The PDK used here is IHP SG13G2 with a modified .lib file: the timing, capacitance and power values were changed, while the .lef, .gds and wire RC files are unchanged. All results below are for the modified .lib, and differ from what the original PDK gives.

===== config.mk =====
export PLATFORM = ihp-sg13g2
export DESIGN_NAME = vga_timing_gen
export DESIGN_NICKNAME = d
export VERILOG_FILES = /design/src/rtl/vga_timing_gen.sv
export SDC_FILE = /design/constraint.sdc
export NUM_CORES = 1
export LEC_CHECK = 0
export BUFFER_PORTS_ARGS = -buffer_cell sg13g2_buf_2
export CORE_ASPECT_RATIO = 0.8
export CORE_UTILIZATION = 35
export CTS_CLUSTER_SIZE = 7
export DETAILED_ROUTE_END_ITERATION = 16
export LIB_FILES = /design/modified/sg13g2_stdcell_typ_1p20V_25C.lib
export PLACE_DENSITY = 0.51
export RECOVER_POWER = 25
export SLEW_MARGIN = 0
export SYNTH_ARGS = -nofsm -noshare
export SYNTH_HDL_FRONTEND = slang
export SYNTH_SLANG_ARGS = --single-unit

===== constraint.sdc =====
create_clock -name vga_clk -period 2.7 [get_ports vga_clk]
set_clock_uncertainty 0.1 [all_clocks]
set_input_delay 0.27 -clock vga_clk [delete_from_list [all_inputs] [get_ports vga_clk]]
set_output_delay 0.27 -clock vga_clk [all_outputs]
set_load 0.03 [all_outputs]

===== src/rtl/vga_timing_gen.sv =====
// ---------------------------------------------------------------------------
// vga_timing_gen
//
// Purpose:
//   Free-running VGA raster timing generator. A horizontal pixel counter and a
//   vertical line counter are driven straight onto DrawX/DrawY. Sync, blank
//   and the start pulses are registered from the *next* counter values, so
//   every output in a given cycle describes the same (DrawX, DrawY).
//
// Parameters:
//   H_VISIBLE, H_FP, H_SYNC, H_BP : horizontal timing in pixels
//   V_VISIBLE, V_FP, V_SYNC, V_BP : vertical timing in lines
//   H_TOTAL and V_TOTAL must each be at most 1024.
//
// Ports:
//   vga_clk     in   pixel clock, rising edge, the only clock
//   reset_n     in   asynchronous active-low reset
//   DrawX       out  [9:0] current pixel column
//   DrawY       out  [9:0] current pixel line
//   hs          out  horizontal sync, active-low
//   vs          out  vertical sync, active-low
//   blank       out  display enable, 1 = visible pixel
//   frame_start out  one-cycle pulse at pixel (0,0)
//   line_start  out  one-cycle pulse whenever DrawX = 0
//   frame_count out  [7:0] frames started since reset, wraps 255 -> 0
//                    (present only when VGA_FRAME_COUNT_EN is defined)
//
// Build option:
//   VGA_FRAME_COUNT_EN - adds the frame_count port and its register.
// ---------------------------------------------------------------------------
module vga_timing_gen #(
   parameter int H_VISIBLE = 640,
   parameter int H_FP      = 16,
   parameter int H_SYNC    = 96,
   parameter int H_BP      = 48,
   parameter int V_VISIBLE = 480,
   parameter int V_FP      = 10,
   parameter int V_SYNC    = 2,
   parameter int V_BP      = 33
) (
   input  logic       vga_clk,
   input  logic       reset_n,
   output logic [9:0] DrawX,
   output logic [9:0] DrawY,
   output logic       hs,
   output logic       vs,
   output logic       blank,
   output logic       frame_start,
`ifdef VGA_FRAME_COUNT_EN
   output logic [7:0] frame_count,
`endif
   output logic       line_start
);

   localparam int H_TOTAL = H_VISIBLE + H_FP + H_SYNC + H_BP;
   localparam int V_TOTAL = V_VISIBLE + V_FP + V_SYNC + V_BP;

   generate
      if (H_TOTAL > 1024 || V_TOTAL > 1024 || H_TOTAL < 1 || V_TOTAL < 1) begin : g_bad_timing
         $error("vga_timing_gen: H_TOTAL and V_TOTAL must be in 1..1024");
      end
   endgenerate

   localparam logic [9:0] H_MAX = 10'(H_TOTAL - 1);
   localparam logic [9:0] V_MAX = 10'(V_TOTAL - 1);

   // Region bounds are held at 11 bits: an upper bound may legitimately equal
   // 1024 when the following porch is zero and the total is at the limit.
   localparam logic [10:0] H_VIS_END  = 11'(H_VISIBLE);
   localparam logic [10:0] H_SYNC_BEG = 11'(H_VISIBLE + H_FP);
   localparam logic [10:0] H_SYNC_END = 11'(H_VISIBLE + H_FP + H_SYNC);
   localparam logic [10:0] V_VIS_END  = 11'(V_VISIBLE);
   localparam logic [10:0] V_SYNC_BEG = 11'(V_VISIBLE + V_FP);
   localparam logic [10:0] V_SYNC_END = 11'(V_VISIBLE + V_FP + V_SYNC);

   logic [9:0]  r_h_cnt;
   logic [9:0]  r_v_cnt;
   logic        r_hs;
   logic        r_vs;
   logic        r_blank;
   logic        r_frame_start;
   logic        r_line_start;

   logic        w_h_at_max;
   logic        w_v_at_max;
   logic [9:0]  w_h_nxt;
   logic [9:0]  w_v_nxt;
   logic [10:0] w_h_nxt_ext;
   logic [10:0] w_v_nxt_ext;
   logic        w_hs_nxt;
   logic        w_vs_nxt;
   logic        w_blank_nxt;
   logic        w_frame_start_nxt;
   logic        w_line_start_nxt;

   // Explicit compare-and-wrap; the +1 is never evaluated at 1023 because a
   // counter at its maximum takes the wrap branch instead.
   assign w_h_at_max = (r_h_cnt == H_MAX);
   assign w_v_at_max = (r_v_cnt == V_MAX);

   always_comb begin
      w_h_nxt = r_h_cnt;
      w_v_nxt = r_v_cnt;
      if (w_h_at_max) begin
         w_h_nxt = 10'd0;
         if (w_v_at_max) begin
            w_v_nxt = 10'd0;
         end else begin
            w_v_nxt = r_v_cnt + 10'd1;
         end
      end else begin
         w_h_nxt = r_h_cnt + 10'd1;
      end
   end

   assign w_h_nxt_ext = {1'b0, w_h_nxt};
   assign w_v_nxt_ext = {1'b0, w_v_nxt};

   // Decode from the next position so the registered flags line up with the
   // counter registers that are loaded on the same edge.
   assign w_blank_nxt       = (w_h_nxt_ext < H_VIS_END) && (w_v_nxt_ext < V_VIS_END);
   assign w_hs_nxt          = !((w_h_nxt_ext >= H_SYNC_BEG) && (w_h_nxt_ext < H_SYNC_END));
   assign w_vs_nxt          = !((w_v_nxt_ext >= V_SYNC_BEG) && (w_v_nxt_ext < V_SYNC_END));
   assign w_line_start_nxt  = (w_h_nxt == 10'd0);
   assign w_frame_start_nxt = (w_h_nxt == 10'd0) && (w_v_nxt == 10'd0);

   // Reset parks the counters on the last pixel of the frame so the first
   // edge after release wraps naturally to (0,0) with both start pulses.
   always_ff @(posedge vga_clk or negedge reset_n) begin
      if (!reset_n) begin
         r_h_cnt       <= H_MAX;
         r_v_cnt       <= V_MAX;
         r_hs          <= 1'b1;
         r_vs          <= 1'b1;
         r_blank       <= 1'b0;
         r_frame_start <= 1'b0;
         r_line_start  <= 1'b0;
      end else begin
         r_h_cnt       <= w_h_nxt;
         r_v_cnt       <= w_v_nxt;
         r_hs          <= w_hs_nxt;
         r_vs          <= w_vs_nxt;
         r_blank       <= w_blank_nxt;
         r_frame_start <= w_frame_start_nxt;
         r_line_start  <= w_line_start_nxt;
      end
   end

   assign DrawX       = r_h_cnt;
   assign DrawY       = r_v_cnt;
   assign hs          = r_hs;
   assign vs          = r_vs;
   assign blank       = r_blank;
   assign frame_start = r_frame_start;
   assign line_start  = r_line_start;

`ifdef VGA_FRAME_COUNT_EN
   logic [7:0] r_frame_cnt;

   // Counts on the same edge that raises frame_start, so the value seen
   // during the first frame after reset is 1.
   always_ff @(posedge vga_clk or negedge reset_n) begin
      if (!reset_n) begin
         r_frame_cnt <= 8'd0;
      end else if (w_frame_start_nxt) begin
         if (r_frame_cnt == 8'd255) begin
            r_frame_cnt <= 8'd0;
         end else begin
            r_frame_cnt <= r_frame_cnt + 8'd1;
         end
      end
   end

   assign frame_count = r_frame_cnt;
`endif

endmodule


===== ihp-sg13g2_excerpts/config.mk =====
# Excerpt of ihp-sg13g2/config.mk
# A value set with ?= is a default, which the design's own settings replace.
export DONT_USE_CELLS += \
sg13g2_lgcp_1 \
sg13g2_sighold \
sg13g2_slgcp_1 \
sg13g2_dfrbp_2
export IO_PLACER_V ?= Metal2
export IO_PLACER_H ?= Metal3
export MIN_ROUTING_LAYER    ?= Metal2
export MAX_ROUTING_LAYER    ?= Metal5

===== ihp-sg13g2_excerpts/tech.lef =====
# Excerpt of ihp-sg13g2/lef/sg13g2_tech.lef
LAYER Metal2
  TYPE ROUTING ;
  DIRECTION VERTICAL ;
  PITCH 0.48 ;
  WIDTH 0.20 ;
END Metal2
LAYER Metal3
  TYPE ROUTING ;
  DIRECTION HORIZONTAL ;
  PITCH 0.42 ;
  WIDTH 0.20 ;
END Metal3
LAYER Metal4
  TYPE ROUTING ;
  DIRECTION VERTICAL ;
  PITCH 0.48 ;
  WIDTH 0.20 ;
END Metal4
LAYER Metal5
  TYPE ROUTING ;
  DIRECTION HORIZONTAL ;
  PITCH 0.42 ;
  WIDTH 0.20 ;
END Metal5
# Excerpt of ihp-sg13g2/lef/sg13g2_stdcell.lef
SITE CoreSite
  CLASS CORE ;
  SIZE 0.48 BY 3.78 ;
END CoreSite

===== ihp-sg13g2_excerpts/setRC.tcl =====
# Excerpt of ihp-sg13g2/setRC.tcl
# kohm/um and pF/um, for estimates until the routed wires are extracted.
set_layer_rc -layer Metal2 -resistance 2.53519E-03 -capacitance 1.69121E-04
set_layer_rc -layer Metal3 -resistance 1.54329E-03 -capacitance 1.82832E-04
set_layer_rc -layer Metal4 -resistance 6.31424E-04 -capacitance 1.66454E-04
set_layer_rc -layer Metal5 -resistance 6.84051E-04 -capacitance 8.57431E-05
set_wire_rc -signal -resistance 2.07259E-03 -capacitance 1.73072E-04
set_wire_rc -clock -resistance 2.48603E-03 -capacitance 1.44812E-04

===== ihp-sg13g2_excerpts/modified/cells.lib =====
/* Modified .lib (not the original IHP SG13G2 values) */
/* An excerpt, not the whole library; the values are the modified ones that the flow read. It holds,
   for a selection of cell families, the type with the most total area after synthesis (run 1). It
   also covers part of the worst setup path after synthesis (run 1). Delay tables are given for some
   arcs of that path, cut to the rows and columns near its slews and loads. Where several tables fit
   an arc's edges, the slowest sets its delay; tables that set no delay on this path are left out.
   The other tables are samples, cut to their first index points. Other cells, attributes and tables
   are omitted. */
/* /design/modified/sg13g2_stdcell_typ_1p20V_25C.lib (modified) */
library (sg13g2_stdcell_typ_1p20V_25C) {
  delay_model : table_lookup;
  capacitive_load_unit (1,pf);
  leakage_power_unit : "1pW";
  time_unit : "1ns";
  voltage_unit : "1V";
  nom_voltage : 1.2;
  power_lut_template (POWER_7x7ds1) {
    variable_1 : input_transition_time;
    variable_2 : total_output_net_capacitance;
  }
  lu_table_template (TIMING_DELAY_7x7ds1) {
    variable_1 : input_net_transition;
    variable_2 : total_output_net_capacitance;
  }
  power_lut_template (passive_POWER_7x1ds1) {
    variable_1 : input_transition_time;
  }
  cell (sg13g2_a21oi_1) {
    area : 9.072;
    cell_leakage_power : 68.6862;
    pin (Y) {
      direction : "output";
      function : "!((A1*A2)+B1)";
      timing () {
        related_pin : "A1";
        timing_sense : negative_unate;
        timing_type : combinational;
        cell_rise (TIMING_DELAY_7x7ds1) {
          index_1 ("0.0186, 0.0966, 0.174");
          index_2 ("0.001, 0.0234");
          values ( \
            "0.0797473, 0.303795", \
            "0.123501, 0.358975", \
            "0.147452, 0.405368" \
          );
        }
      }
    }
    pin (A1) {
      direction : "input";
      capacitance : 0.00331531;
    }
    pin (A2) {
      direction : "input";
      capacitance : 0.00335444;
    }
    pin (B1) {
      direction : "input";
      capacitance : 0.00316612;
    }
  }
  cell (sg13g2_and3_1) {
    area : 12.7008;
    cell_leakage_power : 143.729;
    pin (X) {
      direction : "output";
      function : "(A*B*C)";
    }
    pin (A) {
      direction : "input";
      capacitance : 0.00284001;
    }
    pin (B) {
      direction : "input";
      capacitance : 0.00281614;
    }
    pin (C) {
      direction : "input";
      capacitance : 0.00282518;
    }
  }
  cell (sg13g2_and4_1) {
    area : 14.5152;
    pin (X) {
      direction : "output";
      function : "(A*B*C*D)";
      timing () {
        related_pin : "B";
        timing_sense : positive_unate;
        timing_type : combinational;
        cell_rise (TIMING_DELAY_7x7ds1) {
          index_1 ("0.0186, 0.0966");
          index_2 ("0.001, 0.0234");
          values ( \
            "0.128859, 0.212905", \
            "0.158616, 0.24295" \
          );
        }
      }
    }
    pin (A) {
      direction : "input";
      capacitance : 0.00265414;
    }
    pin (B) {
      direction : "input";
      capacitance : 0.00279528;
    }
    pin (C) {
      direction : "input";
      capacitance : 0.00279013;
    }
    pin (D) {
      direction : "input";
      capacitance : 0.00279905;
    }
  }
  cell (sg13g2_buf_16) {
    area : 45.36;
    pin (X) {
      direction : "output";
      function : "A";
      timing () {
        related_pin : "A";
        timing_sense : positive_unate;
        timing_type : combinational;
        cell_fall (TIMING_DELAY_7x7ds1) {
          index_1 ("0.0966, 0.174");
          index_2 ("0.001, 0.3744");
          values ( \
            "0.110173, 0.184677", \
            "0.137221, 0.213971" \
          );
        }
      }
    }
    pin (A) {
      direction : "input";
      capacitance : 0.0168794;
    }
  }
  cell (sg13g2_buf_8) {
    area : 23.5872;
    cell_leakage_power : 491.81;
    pin (X) {
      direction : "output";
      function : "A";
    }
    pin (A) {
      direction : "input";
      capacitance : 0.00848012;
    }
  }
  cell (sg13g2_dfrbpq_1) {
    area : 48.9888;
    cell_leakage_power : 413.518;
    pin (Q) {
      direction : "output";
      function : "IQ";
      timing () {
        related_pin : "CLK";
        timing_sense : non_unate;
        timing_type : rising_edge;
        cell_fall (TIMING_DELAY_7x7ds1) {
          index_1 ("0.0186, 0.0966");
          index_2 ("0.0234, 0.039, 0.0648, 0.108");
          values ( \
            "0.215392, 0.251043, 0.309885, 0.408347", \
            "0.254259, 0.290051, 0.348862, 0.447168" \
          );
        }
      }
    }
    pin (CLK) {
      direction : "input";
      capacitance : 0.00276968;
      internal_power () {
        rise_power (passive_POWER_7x1ds1) {
          index_1 ("0.0186, 0.0966");
          values ( \
            "0.0183377, 0.0176964" \
          );
        }
      }
    }
    pin (D) {
      direction : "input";
      capacitance : 0.00141962;
    }
    pin (RESET_B) {
      direction : "input";
      capacitance : 0.00508666;
    }
    ff (IQ,IQN) {
      clear : "RESET_B'";
      clocked_on : "CLK";
      next_state : "D";
    }
  }
  cell (sg13g2_inv_1) {
    area : 5.4432;
    cell_leakage_power : 72.4537;
    pin (Y) {
      direction : "output";
      function : "!(A)";
      timing () {
        related_pin : "A";
        timing_sense : negative_unate;
        timing_type : combinational;
        cell_rise (TIMING_DELAY_7x7ds1) {
          index_1 ("0.0186, 0.0966");
          index_2 ("0.001, 0.0234, 0.039");
          values ( \
            "0.0269398, 0.111215, 0.167859", \
            "0.0521818, 0.166866, 0.225768" \
          );
        }
      }
    }
    pin (A) {
      direction : "input";
      capacitance : 0.00312552;
    }
  }
  cell (sg13g2_nand2_1) {
    area : 7.2576;
    cell_leakage_power : 67.4338;
    pin (Y) {
      direction : "output";
      function : "!(A*B)";
      timing () {
        related_pin : "A";
        timing_sense : negative_unate;
        timing_type : combinational;
        cell_rise (TIMING_DELAY_7x7ds1) {
          index_1 ("0.0186, 0.0966");
          index_2 ("0.001, 0.0234");
          values ( \
            "0.0311237, 0.118999", \
            "0.0598767, 0.177433" \
          );
        }
      }
    }
    pin (A) {
      direction : "input";
      capacitance : 0.00225103;
    }
    pin (B) {
      direction : "input";
      capacitance : 0.00232293;
    }
  }
  cell (sg13g2_nor4_1) {
    area : 10.8864;
    cell_leakage_power : 102.755;
    pin (Y) {
      direction : "output";
      function : "!(A+B+C+D)";
      timing () {
        related_pin : "A";
        timing_sense : negative_unate;
        timing_type : combinational;
        cell_rise (TIMING_DELAY_7x7ds1) {
          index_1 ("0.0186, 0.0966");
          index_2 ("0.001, 0.0234, 0.039");
          values ( \
            "0.120505, 0.397906, 0.588609", \
            "0.146807, 0.42502, 0.616205" \
          );
        }
      }
    }
    pin (A) {
      direction : "input";
      capacitance : 0.00295688;
    }
    pin (B) {
      direction : "input";
      capacitance : 0.00297297;
    }
    pin (C) {
      direction : "input";
      capacitance : 0.00294261;
    }
    pin (D) {
      direction : "input";
      capacitance : 0.00280426;
    }
  }
  cell (sg13g2_o21ai_1) {
    area : 9.072;
    cell_leakage_power : 81.0496;
    pin (Y) {
      direction : "output";
      function : "!((A1+A2)*B1)";
      timing () {
        related_pin : "A2";
        timing_sense : negative_unate;
        timing_type : combinational;
        cell_fall (TIMING_DELAY_7x7ds1) {
          index_1 ("0.0966, 0.174");
          index_2 ("0.001, 0.0234");
          values ( \
            "0.0713248, 0.192365", \
            "0.0858093, 0.225323" \
          );
        }
      }
      internal_power () {
        related_pin : "B1";
        rise_power (POWER_7x7ds1) {
          index_1 ("0.0186, 0.0966");
          index_2 ("0.001, 0.0234");
          values ( \
            "0.00307253, 0.00400427", \
            "0.00279428, 0.00357606" \
          );
        }
      }
    }
    pin (A1) {
      direction : "input";
      capacitance : 0.00340527;
    }
    pin (A2) {
      direction : "input";
      capacitance : 0.00337401;
    }
    pin (B1) {
      direction : "input";
      capacitance : 0.00324173;
    }
  }
  cell (sg13g2_or2_2) {
    area : 10.8864;
    cell_leakage_power : 149.626;
    pin (X) {
      direction : "output";
      function : "(A+B)";
    }
    pin (A) {
      direction : "input";
      capacitance : 0.00233329;
    }
    pin (B) {
      direction : "input";
      capacitance : 0.00216945;
    }
  }
  cell (sg13g2_or3_2) {
    area : 14.5152;
    pin (X) {
      direction : "output";
      function : "(A+B+C)";
      timing () {
        related_pin : "A";
        timing_sense : positive_unate;
        timing_type : combinational;
        cell_fall (TIMING_DELAY_7x7ds1) {
          index_1 ("0.0186, 0.0966");
          index_2 ("0.001, 0.0468");
          values ( \
            "0.223925, 0.345486", \
            "0.260473, 0.382826" \
          );
        }
      }
    }
    pin (A) {
      direction : "input";
      capacitance : 0.00245641;
    }
    pin (B) {
      direction : "input";
      capacitance : 0.00239546;
    }
    pin (C) {
      direction : "input";
      capacitance : 0.00227687;
    }
  }
  cell (sg13g2_xnor2_1) {
    area : 14.5152;
    cell_leakage_power : 192.819;
    pin (Y) {
      direction : "output";
      function : "!(A^B)";
      timing () {
        related_pin : "B";
        timing_sense : positive_unate;
        timing_type : combinational;
        when : "A";
        cell_rise (TIMING_DELAY_7x7ds1) {
          index_1 ("0.0186, 0.0966");
          index_2 ("0.001, 0.0234, 0.039");
          values ( \
            "0.112319, 0.222578, 0.293212", \
            "0.165546, 0.278292, 0.349582" \
          );
        }
      }
      internal_power () {
        related_pin : "B";
        rise_power (POWER_7x7ds1) {
          index_1 ("0.0186, 0.0966, 0.174");
          index_2 ("0.001, 0.0234");
          values ( \
            "0.0124888, 0.0124369", \
            "0.0119594, 0.0122069", \
            "0.0119682, 0.0122288" \
          );
        }
      }
    }
    pin (A) {
      direction : "input";
      capacitance : 0.00432878;
    }
    pin (B) {
      direction : "input";
      capacitance : 0.003918;
    }
  }
}

The following results are with the modified .lib, not the original.
Yosys cells after proc, flatten, opt, wreduce, memory -nomap -nowiden
Index checks and enable logic that the tools add are counted.
{"block": "word_totals", "reg_bits": 25, "in_bits": 2, "wordCells": 28}
{"block": "classes", "add_sub_neg": 2, "order_cmp": 6, "eq_ne": 2, "mux": 3, "reduce_logical": 8}
{"op": "$mux W10", "n": 3}
{"op": "$add A10 B1 Y10 const B", "n": 2}
{"op": "$eq A10 B10 Y1 const B", "n": 2}
{"op": "$logic_not A10 Y1", "n": 2}
{"op": "$lt A10 B10 Y1 const B", "n": 2}
{"op": "$lt A10 B9 Y1 const B", "n": 2}
{"op": "$ge A10 B10 Y1 const B", "n": 1}
{"op": "$ge A10 B9 Y1 const B", "n": 1}
{"op": "$logic_and A1 B1 Y1", "n": 4}
{"op": "$logic_not A1 Y1", "n": 2}

Longest topological paths before layout
Gate-level depths: netlist (run 1).
{"block": "depth", "depth_word": 6, "ltp_mapped": 8, "mapped_depth_nobuf": 6}

Least setup slack after synthesis (run 1)
OpenSTA, ideal clock, no wires.
{"block": "synth_timing", "path_kind": "register to register", "startpoint": "reg r_h_cnt[7], in the netlist DrawX[7]", "endpoint": "reg r_vs, in the netlist vs", "setup_time_ns": 0.145, "arrival_ns": 1.577, "setup_slack_ns": 0.878, "stages_incl_launch_ff": 9, "n_path_buf": 2, "path_cell_list": "dfrbpq_1 > buf_16 > or3_2 > nor4_2 > buf_8 > and4_1 > xnor2_1 > o21ai_1 > nor4_1"}
{"block": "synth_between", "elab_chain_cells": 5}
{"element": "from (decl)", "line_no": "76", "rtl": "logic [9:0] r_h_cnt;"}
{"element": "from (signal assigned)", "line_no": "139", "rtl": "r_h_cnt <= w_h_nxt;"}
{"element": "$eq A10 B10 Y1 (*)", "line_no": "98", "rtl": "assign w_h_at_max = (r_h_cnt == H_MAX);"}
{"element": "$mux W10 (*)", "line_no": "104", "rtl": "if (w_h_at_max) begin"}
{"element": "$ge A10 B9 Y1 or $lt A10 B9 Y1 (tied branches)", "line_no": "123", "rtl": "assign w_vs_nxt = !((w_v_nxt_ext >= V_SYNC_BEG) && (w_v_nxt_ext < V_SYNC_END));"}
{"element": "$logic_and A1 B1 Y1 (*)", "line_no": "123"}
{"element": "$logic_not A1 Y1 (*)", "line_no": "123"}
{"element": "to (signal assigned)", "line_no": "142", "rtl": "r_vs <= w_vs_nxt;"}
{"element": "to (decl)", "line_no": "79", "rtl": "logic r_vs;"}
Every way passes the cells marked *; elsewhere a longest branch is shown, timed or not.

Worst setup path in the final report (run 1)
{"block": "layout_timing", "startpoint": "reg r_h_cnt[0], in the netlist DrawX[0]", "endpoint": "reg r_frame_start, in the netlist frame_start"}
{"block": "layout_between", "elab_chain_cells": 4}
{"element": "$add A10 B1 Y10 or $eq A10 B10 Y1 (tied branches)", "line_no": "112, 98"}
{"element": "$mux W10", "line_no": "104"}
{"element": "$logic_not A10 Y1", "line_no": "125", "rtl": "assign w_frame_start_nxt = (w_h_nxt == 10'd0) && (w_v_nxt == 10'd0);"}
{"element": "$logic_and A1 B1 Y1 (*)", "line_no": "125"}
{"element": "via w_frame_start_nxt", "line_no": "93", "rtl": "logic w_frame_start_nxt;"}
{"element": "to (signal assigned)", "line_no": "144", "rtl": "r_frame_start <= w_frame_start_nxt;"}
{"element": "to (decl)", "line_no": "81", "rtl": "logic r_frame_start;"}
The timed path passes the listed nets; every way through them passes the cells marked *.

Use of the excerpt's cells after synthesis (run 1)
{"lib_cell": "dfrbpq_1", "n": 25, "total_area_um2": 1224.7}
{"lib_cell": "o21ai_1", "n": 12, "total_area_um2": 108.9}
{"lib_cell": "xnor2_1", "n": 7, "total_area_um2": 101.6}
{"lib_cell": "inv_1", "n": 18, "total_area_um2": 98.0}
{"lib_cell": "nand2_1", "n": 11, "total_area_um2": 79.8}
{"lib_cell": "nor4_1", "n": 7, "total_area_um2": 76.2}
{"lib_cell": "and3_1", "n": 4, "total_area_um2": 50.8}
{"lib_cell": "buf_8", "n": 2, "total_area_um2": 47.2}
{"lib_cell": "a21oi_1", "n": 5, "total_area_um2": 45.4}
{"lib_cell": "buf_16", "n": 1, "total_area_um2": 45.4}
{"lib_cell": "and4_1", "n": 2, "total_area_um2": 29.0}
{"lib_cell": "or2_2", "n": 2, "total_area_um2": 21.8}
{"lib_cell": "or3_2", "n": 1, "total_area_um2": 14.5}
{"lib_cell": "other types (14)", "n": 42, "total_area_um2": 408.2}
{"lib_cell": "all cells", "n": 139, "total_area_um2": 2351.4}

Cell delays on the worst setup path before layout (run 1)
OpenSTA, ideal clock, no wires.
{"block": "synth_launch", "path_kind": "register to register", "launch_clock_arrival_ns": 0.0000}
{"lib_cell": "dfrbpq_1", "pins": "CLK to Q", "edges": "rise to fall", "input_transition_ns": 0.0000, "fanout": 2, "load_pF": 0.0466, "cell_delay_ns": 0.2591}
{"lib_cell": "buf_16", "pins": "A to X", "edges": "fall to fall", "input_transition_ns": 0.1522, "fanout": 10, "load_pF": 0.0276, "cell_delay_ns": 0.1350}
{"lib_cell": "or3_2", "pins": "A to X", "edges": "fall to fall", "input_transition_ns": 0.0291, "fanout": 4, "load_pF": 0.0148, "cell_delay_ns": 0.2654}
{"lib_cell": "nor4_2", "pins": "B to Y", "edges": "fall to rise", "input_transition_ns": 0.0796, "fanout": 2, "load_pF": 0.0115, "cell_delay_ns": 0.1970}
{"lib_cell": "buf_8", "pins": "A to X", "edges": "rise to rise", "input_transition_ns": 0.1688, "fanout": 10, "load_pF": 0.0263, "cell_delay_ns": 0.1396}
{"lib_cell": "and4_1", "pins": "B to X", "edges": "rise to rise", "input_transition_ns": 0.0369, "fanout": 2, "load_pF": 0.0069, "cell_delay_ns": 0.1581}
{"lib_cell": "xnor2_1", "pins": "B to Y", "edges": "rise to rise", "input_transition_ns": 0.0575, "fanout": 2, "load_pF": 0.0058, "cell_delay_ns": 0.1627}
{"lib_cell": "o21ai_1", "pins": "A2 to Y", "edges": "rise to fall", "input_transition_ns": 0.1557, "fanout": 2, "load_pF": 0.0060, "cell_delay_ns": 0.1124}
{"lib_cell": "nor4_1", "pins": "A to Y", "edges": "fall to rise", "input_transition_ns": 0.0832, "fanout": 1, "load_pF": 0.0014, "cell_delay_ns": 0.1474}
{"block": "synth_path_end", "arrival_ns": 1.5766, "required_time_ns": 2.4547, "setup_slack_ns": 0.8780}

The following results are with the modified .lib, not the original.
==> reports/qor.yml, run 1 <==
grt_max_degree: 9
finalSetupViolCount: 0
clkPwrFrac: 0.183
h-tree-depth: 2
dr_wl_metal4_um: 142
wl_metal2_um: 2110
slowest_stage: "or4_2"
synth-seq-cells: 25
grt_pass1_wl_um: 6590
crit_path_end_kind: "flop"
numCtsBuffers: 5
synthTopCellsByCount: "dfrbpq_1, inv_1, o21ai_1"
cts.clk_slew.worst_paths_ns: 0.06
ant_nets: 0
clk-insertion-delay-late_ns: 0.22
cts_max_path_buffers: 2
syn_to_final_growth_pct: 11.7
yosysSeqAreaShare: 0.521
postSynthAreaPerCell_um2: 16.9
cts_tree: "done"
seq_power_share: 0.810
synth_cells: 139
power.net_switching_mw: 0.0868
max_clock_freq_ghz: 0.516
synth_area_um2: 2350
antenna_found_initial: 0
io_pins: 27
place.gp.congestion: 0.474
fill_cells: 432
cp_num_cells: 7
drtIter0Drc: 75
drc: 0
cellPowerDensity_nw_per_um2: 371
status: "finished clean"
nets: 177
intPower_mw: 0.886
netSwitchingFraction: 0.0892
criticalPathCategory: "reg -> reg"
rsz0062_at_grt: "false"
holdCritPathClass: "reg -> reg"
cts_setup_buffers: 0
rows: 19
routed_wl_um: 4120
ff2ff_setup_slack_ns: 0.76
dp_hpwl_um: 3150
grt-ovfl-total: 0
yosys.area.top_type: "dfrbpq_1"
power_frac_comb: 0.006
avgViaCountPerCell: 6.07
vias: 1068
grt_usage: 0.0435
critPathMaxFanout: 6
top_layer: "Metal4"
start_util: 0.359
cts-root-buf: "buf_4"
maxSlewHeadroom: 0.874
vdd_drop_max_uv: 2560
fin_crit_sh: 0.718
firstDrtPassIters: 4
die-height_um: 108
post_drt_wl_per_cell_um: 23.4
die_area_um2: 13700
synthDistinctLibCells: 27
ctsHoldBuffers: 0
cp_top_family: "simple AND/OR/NAND/NOR gates"
critical-path-max-stage-delay_ns: 0.39
crit_chain: "or4_2 > nor4_2 > buf_1 > nand2_1 > xor2_1 > o21ai_1 > nor4_1"
hold_ws_ns: 0.245
leakage_nw: 220
fin_crit_ns: 1.94
tap_cells: 0
regToRegEndpoint: "frame_start$_DFF_PN0_"
synth_area_leaders: "dfrbpq_1, o21ai_1, xnor2_1"
drive_gt1_frac: 0.199
worst_pin_slew_ns: 0.316
ys.flop_type: "dfrbpq_1"
cap_violations: 0
yosysWarningCount: 1
start_kind: "flop"
rr_worst_depth: 7
grt_pass1_vias: 1055
crit_end: "frame_start$_DFF_PN0_"
reg2reg_from: "DrawX[0]$_DFF_PN1_"
finalMaxSlewViolations: 0
dr_wl_metal3_um: 1860
hold_viol_final: 0
crit_arrival_ns: 1.90
portBuffers: 26
drv_fanout: 0
synth_fp_nets: 141
synth.top_cell.area_share: 0.521
num_antenna_cells: 0
cts_resized: 0
path_buf_inv: 1
yosysMostFrequentCell: "dfrbpq_1"
fp.coreArea_um2: 6550
hold_path.startpoint: "DrawX[0]$_DFF_PN1_"
fp.dieW_um: 127
clkSinkCount: 25
required_ns: 2.66
setup_tns_ns: 0
critPathLaunch: "DrawX[0]$_DFF_PN1_"
## kinds of logic (layout without fill, tap and decap cells)
logic type	Yosys count	count (layout)	synth area share
AND/OR/NAND/NOR	62	62	0.253
flip-flops	25	25	0.521
buffers and inverters	22	59	0.0841
AO/OA/AOI/OAI	20	20	0.0802
XOR/XNOR	10	10	0.0617
## placed cells by master (no fill, tap or decap), drive strengths merged
cell     n
xnor2    7
xor2     3
nor4     8
or4      1
nand4    2
a21oi    5
dfrbpq  25
a22oi    2
o21ai   12
nor2    10
nand3    6
nor2b    1
and2     2
and4     2
nand2   11
or2      4
nand2b   5
nor3     5
and3     4
a21o     1
inv     21
buf     38
or3      1
## how the worst min path moves through the flow
stage               slack, ns                 end  cells past startpoint
floorplan                0.20        hs$_DFF_PN1_                      1
global placement         0.22  DrawX[0]$_DFF_PN1_                      1
detailed placement       0.23  DrawX[0]$_DFF_PN1_                      1
CTS                      0.19  DrawY[4]$_DFF_PN0_                      1
global route             0.27  DrawY[3]$_DFF_PN1_                      1
finish                   0.25  DrawX[0]$_DFF_PN1_                      1
## cell type report
class	count	area, um2	share of cell area
clock inverters	3	16.3	0.00622
inverters	18	98.0	0.0373
clock buffers	5	72.6	0.0276
repair buffers	33	285	0.109
flip-flops and latches	25	1220	0.466
multi-input cells	92	929	0.354
## power groups by stage
stage	registers [mW]	clock network [mW]	logic [mW]
floorplan	0.800	0	0.0000132
global placement	0.800	0	0.00669
detailed placement	0.800	0	0.00653
CTS	0.788	0.183	0.00655
global route	0.787	0.196	0.00703
finish	0.788	0.179	0.00606
## per-stage QoR
step	std cells	cell area (um2)	utilization	power, mW	setup slack [ns]
floorplan	139	2350	-	0.800	0.878
global placement	168	2540	0.388	0.807	0.892
detailed placement	168	2540	0.388	0.806	0.818
CTS	176	2630	0.401	0.977	0.793
global route	176	2630	0.401	0.990	0.588
finish	176	2630	0.401	0.973	0.762
## layer usage
layer   track usage  vias to the layer above
Metal1            -                      558
Metal2        0.111                      485
Metal3       0.0674                       25
Metal4            0                        0
Metal5            0                        -
## state kept, by name, indices dropped and copies added, names as in the netlist
register and flops:
line_start 1, blank 1, vs 1, DrawX 10, frame_start 1, hs 1, DrawY 10
## worst reg2reg max path, stage delays in order, from the launching register on
cell	delay (ns)
dfrbpq_1	0.23
or4_2	0.39
nor4_2	0.23
buf_1	0.20
nand2_1	0.10
xor2_1	0.20
o21ai_1	0.14
nor4_1	0.19
Power figures use the tool's default switching activity.
==> inputs of run 2 (changes only) <==
==> constraint.sdc (replaced) <==
create_clock -name vga_clk -period 1.9 [get_ports vga_clk]
set_clock_uncertainty 0.1 [all_clocks]
set_input_delay 0.19 -clock vga_clk [delete_from_list [all_inputs] [get_ports vga_clk]]
set_output_delay 0.19 -clock vga_clk [all_outputs]
set_load 0.03 [all_outputs]
The following results are with the modified .lib, not the original.
==> reports/qor.yml, run 2 (same netlist as run 1, synthesis figures left out) <==
grt_pass1_vias: 1131
drc: 0
cts.clk_slew.worst_paths_ns: 0.05
clk-insertion-delay-late_ns: 0.22
vdd_drop_max_uv: 2990
firstDrtPassIters: 4
setup_ws_ns: 0.163
worst_pin_slew_ns: 0.271
clkSinkCount: 25
intPower_mw: 1.26
start_kind: "flop"
fin_crit_sh: 0.914
cts-root-buf: "buf_4"
cellPowerDensity_nw_per_um2: 518
power_frac_comb: 0.006
grt_max_degree: 9
avgViaCountPerCell: 5.96
routed_wl_um: 4140
final_common_cell: "buf_2"
nets: 181
fin_crit_ns: 1.74
post-place-cells: 170
drive_gt1_frac: 0.222
power.net_switching_mw: 0.123
tap_cells: 0
clkPwrFrac: 0.183
max_clock_freq_ghz: 0.576
final_cell_mix: "buf_2, dfrbpq_1, inv_1, o21ai_1"
hold_viol_final: 0
rr_worst_depth: 6
vias: 1072
ant_nets: 0
fp.coreArea_um2: 6550
die-height_um: 108
numCtsBuffers: 5
criticalPathCategory: "reg -> reg"
grt_usage: 0.0432
crit_path_end_kind: "flop"
antenna_found_initial: 0
io_pins: 27
fp.dieW_um: 127
leakage_nw: 218
rows: 19
netSwitchingFraction: 0.0888
cts_max_path_buffers: 2
dp_hpwl_um: 3240
drv_fanout: 0
crit_arrival_ns: 1.71
finalMaxSlewViolations: 0
cts_tree: "done"
drtIter0Drc: 15
syn_to_final_growth_pct: 13.6
start_util: 0.359
finalSetupViolCount: 0
cap_violations: 0
num_antenna_cells: 0
h-tree-depth: 2
post_drt_wl_per_cell_um: 23.0
final_cell_count_no_fill: 180
seq_power_share: 0.811
holdCritPathClass: "in -> async"
maxSlewHeadroom: 0.892
die_area_um2: 13700
portBuffers: 26
grt-ovfl-total: 0
required_ns: 1.87
critPathMaxFanout: 4
pre_cts_ws_ns: 0.130
place.gp.congestion: 0.481
status: "finished clean"
grt_pass1_wl_um: 6710
run 2: changes by cell type in the layout (fill, tap and decap cells not counted), sizes merged:
cell  delta
buf      +4
run 2: path summary, 6_finish.rpt:
check,from,end,slack [ns]
worst max-delay path,DrawX[3]$_DFF_PN1_,frame_start$_DFF_PN0_,0.16
worst min-delay path,reset_n,DrawY[4]$_DFF_PN0_,0.23
worst max register to register,DrawX[3]$_DFF_PN1_,frame_start$_DFF_PN0_,0.16
worst min register to register,DrawX[0]$_DFF_PN1_,DrawX[0]$_DFF_PN1_,0.25
max in group asynchronous,reset_n,DrawY[8]$_DFF_PN0_,1.14
min in group vga_clk,DrawX[0]$_DFF_PN1_,DrawX[0]$_DFF_PN1_,0.25
run 2: area by class of cell:
cell class	instances	area (um2)
Clock inverter	3	16.3
Inverter	18	98.0
Multi-Input combinational cell	92	940
Sequential cell	25	1230
Fill cell	429	3880
Timing Repair Buffer	37	316
Clock buffer	5	72.6
run 2: per-layer routing:
metal   GRT usage  vias to the layer above  wire length (um)
Metal1          -                      570                 -
Metal2      0.103                      496              2100
Metal3     0.0729                        6              1980
Metal4          0                        0                54
Metal5          0                        -                 0
run 2: worst max-delay path, stage by stage, from the launching register on:
cell	delay [ns]
dfrbpq_1	0.20
or4_2	0.36
nor4_2	0.22
and4_1	0.21
xnor2_1	0.19
o21ai_1	0.16
nor4_2	0.14
run 2: per-stage QoR:
step           instance area, um2  utilization  power [mW]     TNS, ns  hold slack, ns
2_1_floorplan                2350            -        1.14           0           0.190
3_3_place_gp                 2550        0.390        1.15           0           0.220
3_5_place_dp                 2550        0.390        1.15           0           0.235
4_1_cts                      2640        0.403        1.39           0           0.138
5_1_grt                      2670        0.408        1.41  -0.0000424           0.247
6_report                     2670        0.408        1.38           0           0.235
run 2: power by group through the flow:
stage | Sequential [mW] | Clock [mW] | Combinational [mW]
finish | 1.12 | 0.253 | 0.00882
global route | 1.12 | 0.284 | 0.00984
CTS | 1.12 | 0.263 | 0.00958
detailed placement | 1.14 | 0 | 0.00946
global placement | 1.14 | 0 | 0.00920
floorplan | 1.14 | 0 | 0.0000132
run 2: timing repair:
item	CTS	global route
gates resized for setup	0	5
hold buffers	0	0
endpoints found under the hold margin	0	0
setup buffers	0	2
setup endpoints to repair	0	3
==> inputs of run 3 (changes only) <==
--- a/config.mk
+++ b/config.mk
@@ -7,11 +7,12 @@
 export LEC_CHECK = 0
 export BUFFER_PORTS_ARGS = -buffer_cell sg13g2_buf_2
 export CORE_ASPECT_RATIO = 0.8
+export CORE_MARGIN = 25
 export CORE_UTILIZATION = 35
 export CTS_CLUSTER_SIZE = 7
 export DETAILED_ROUTE_END_ITERATION = 16
 export LIB_FILES = /design/modified/sg13g2_stdcell_typ_1p20V_25C.lib
-export PLACE_DENSITY = 0.51
+export PLACE_DENSITY = 0.55
 export RECOVER_POWER = 25
 export SLEW_MARGIN = 0
 export SYNTH_ARGS = -nofsm -noshare
The following results are with the modified .lib, not the original.
==> reports/qor.yml, run 3 (same netlist as run 1, synthesis figures left out) <==
status: "finished clean"
fin_crit_sh: 0.919
cts_max_path_buffers: 2
ff2ff_setup_slack_ns: 0.15
leakage_nw: 221
final_cell_count_no_fill: 178
die_area_um2: 17500
slowest_stage: "or4_2"
critical-path-max-stage-delay_ns: 0.39
dr_wl_metal4_um: 35
fp.coreArea_um2: 6550
dr_wl_metal3_um: 1840
crit_path_end_kind: "flop"
cts-root-buf: "buf_4"
drtIter0Drc: 81
rows: 19
drc: 0
drv_fanout: 0
required_ns: 1.88
grt_usage: 0.0350
antenna_found_initial: 0
syn_to_final_growth_pct: 12.5
routed_wl_um: 4140
wl_metal2_um: 2260
grt_pass1_wl_um: 6850
regToRegEndpoint: "vs$_DFF_PN1_"
numCtsBuffers: 5
drive_gt1_frac: 0.202
tap_cells: 0
post_drt_wl_per_cell_um: 23.3
cts_tree: "done"
finalMaxSlewViolations: 0
post-place-cells: 170
cts_setup_buffers: 0
final_cell_area_um2: 2650
utilization: 0.404
final_cell_mix: "dfrbpq_1, buf_2, inv_1, o21ai_1, nand2_1"
rr_worst_depth: 6
vdd_drop_max_uv: 2840
portBuffers: 26
h-tree-depth: 2
crit_chain: "or4_2 > nor4_2 > buf_1 > nand2_1 > xor2_1 > nor4_1"
ctsHoldBuffers: 0
cap_violations: 0
maxSlewHeadroom: 0.894
clkSinkCount: 25
dp_hpwl_um: 3300
holdCritPathClass: "in -> async"
setup_tns_ns: 0
max_clock_freq_ghz: 0.573
ant_nets: 0
worst_pin_slew_ns: 0.266
nets: 179
critPathMaxFanout: 8
cts.clk_slew.worst_paths_ns: 0.05
firstDrtPassIters: 4
start_util: 0.359
criticalPathCategory: "reg -> reg"
fp.dieW_um: 142
finalSetupViolCount: 0
placed_area_um2: 2550
place.gp.congestion: 0.480
num_antenna_cells: 0
start_kind: "flop"
cts_resized: 0
rsz0062_at_grt: "false"
crit_arrival_ns: 1.72
clk-insertion-delay-late_ns: 0.22
die-height_um: 123
fin_crit_ns: 1.75
avgViaCountPerCell: 5.78
grt-ovfl-total: 0
grt_max_degree: 9
vias: 1029
io_pins: 27
grt_pass1_vias: 1087
cellPowerDensity_nw_per_um2: 523
hold_viol_final: 0
reg2reg_from: "DrawX[0]$_DFF_PN1_"
==> run 3: changes by cell type in the layout (fill, tap and decap cells not counted), sizes merged <==
cell  before  now
buf       42   40
==> run 3: metal layers <==
layer / part of all wire / GRT usage / up-vias
Metal1: - / - / 566
Metal2: 0.55 / 0.0856 / 458
Metal3: 0.44 / 0.0574 / 5
Metal4: 0.0085 / 0 / 0
Metal5: 0 / 0 / -
==> run 3: worst max-delay path: cells and delay by family, from the launching register on <==
family        cells  cell delay, ns
xor+xnor          1            0.21
buf+inv           1            0.22
flops             1            0.23
simple gates      4            0.86
==> run 3: final cells by class <==
type	count	area (um2)
repair buffers	35	299
multi-input cells	92	934
clock inverters	3	16.3
fillers	423	3900
inverters	18	98.0
flip-flops and latches	25	1220
clock buffers	5	72.6
==> run 3: stage by stage <==
step / setup slack (ns) / total power, mW / hold WS [ns]
after CTS: 0.156 / 1.39 / 0.0832
after detailed placement: 0.175 / 1.15 / 0.253
after global routing: 0.0214 / 1.42 / 0.148
final: 0.154 / 1.38 / 0.140
after global placement: 0.187 / 1.15 / 0.224
after floorplan: 0.0781 / 1.14 / 0.190
==> run 3: how the worst max path moves through the flow <==
| stage | from | endpoint | cells past startpoint |
|---|---|---|---|
| floorplan | DrawX[7]$_DFF_PN0_ | vs$_DFF_PN1_ | 8 |
| global placement | DrawX[5]$_DFF_PN0_ | vs$_DFF_PN1_ | 6 |
| detailed placement | DrawX[0]$_DFF_PN1_ | frame_start$_DFF_PN0_ | 6 |
| CTS | DrawX[0]$_DFF_PN1_ | frame_start$_DFF_PN0_ | 6 |
| global route | DrawX[0]$_DFF_PN1_ | vs$_DFF_PN1_ | 6 |
| finish | DrawX[0]$_DFF_PN1_ | vs$_DFF_PN1_ | 6 |
==> run 3: where the power goes <==
part           internal [mW]  switching [mW]
logic                0.00168         0.00666
clock network          0.137           0.117
registers               1.12               0
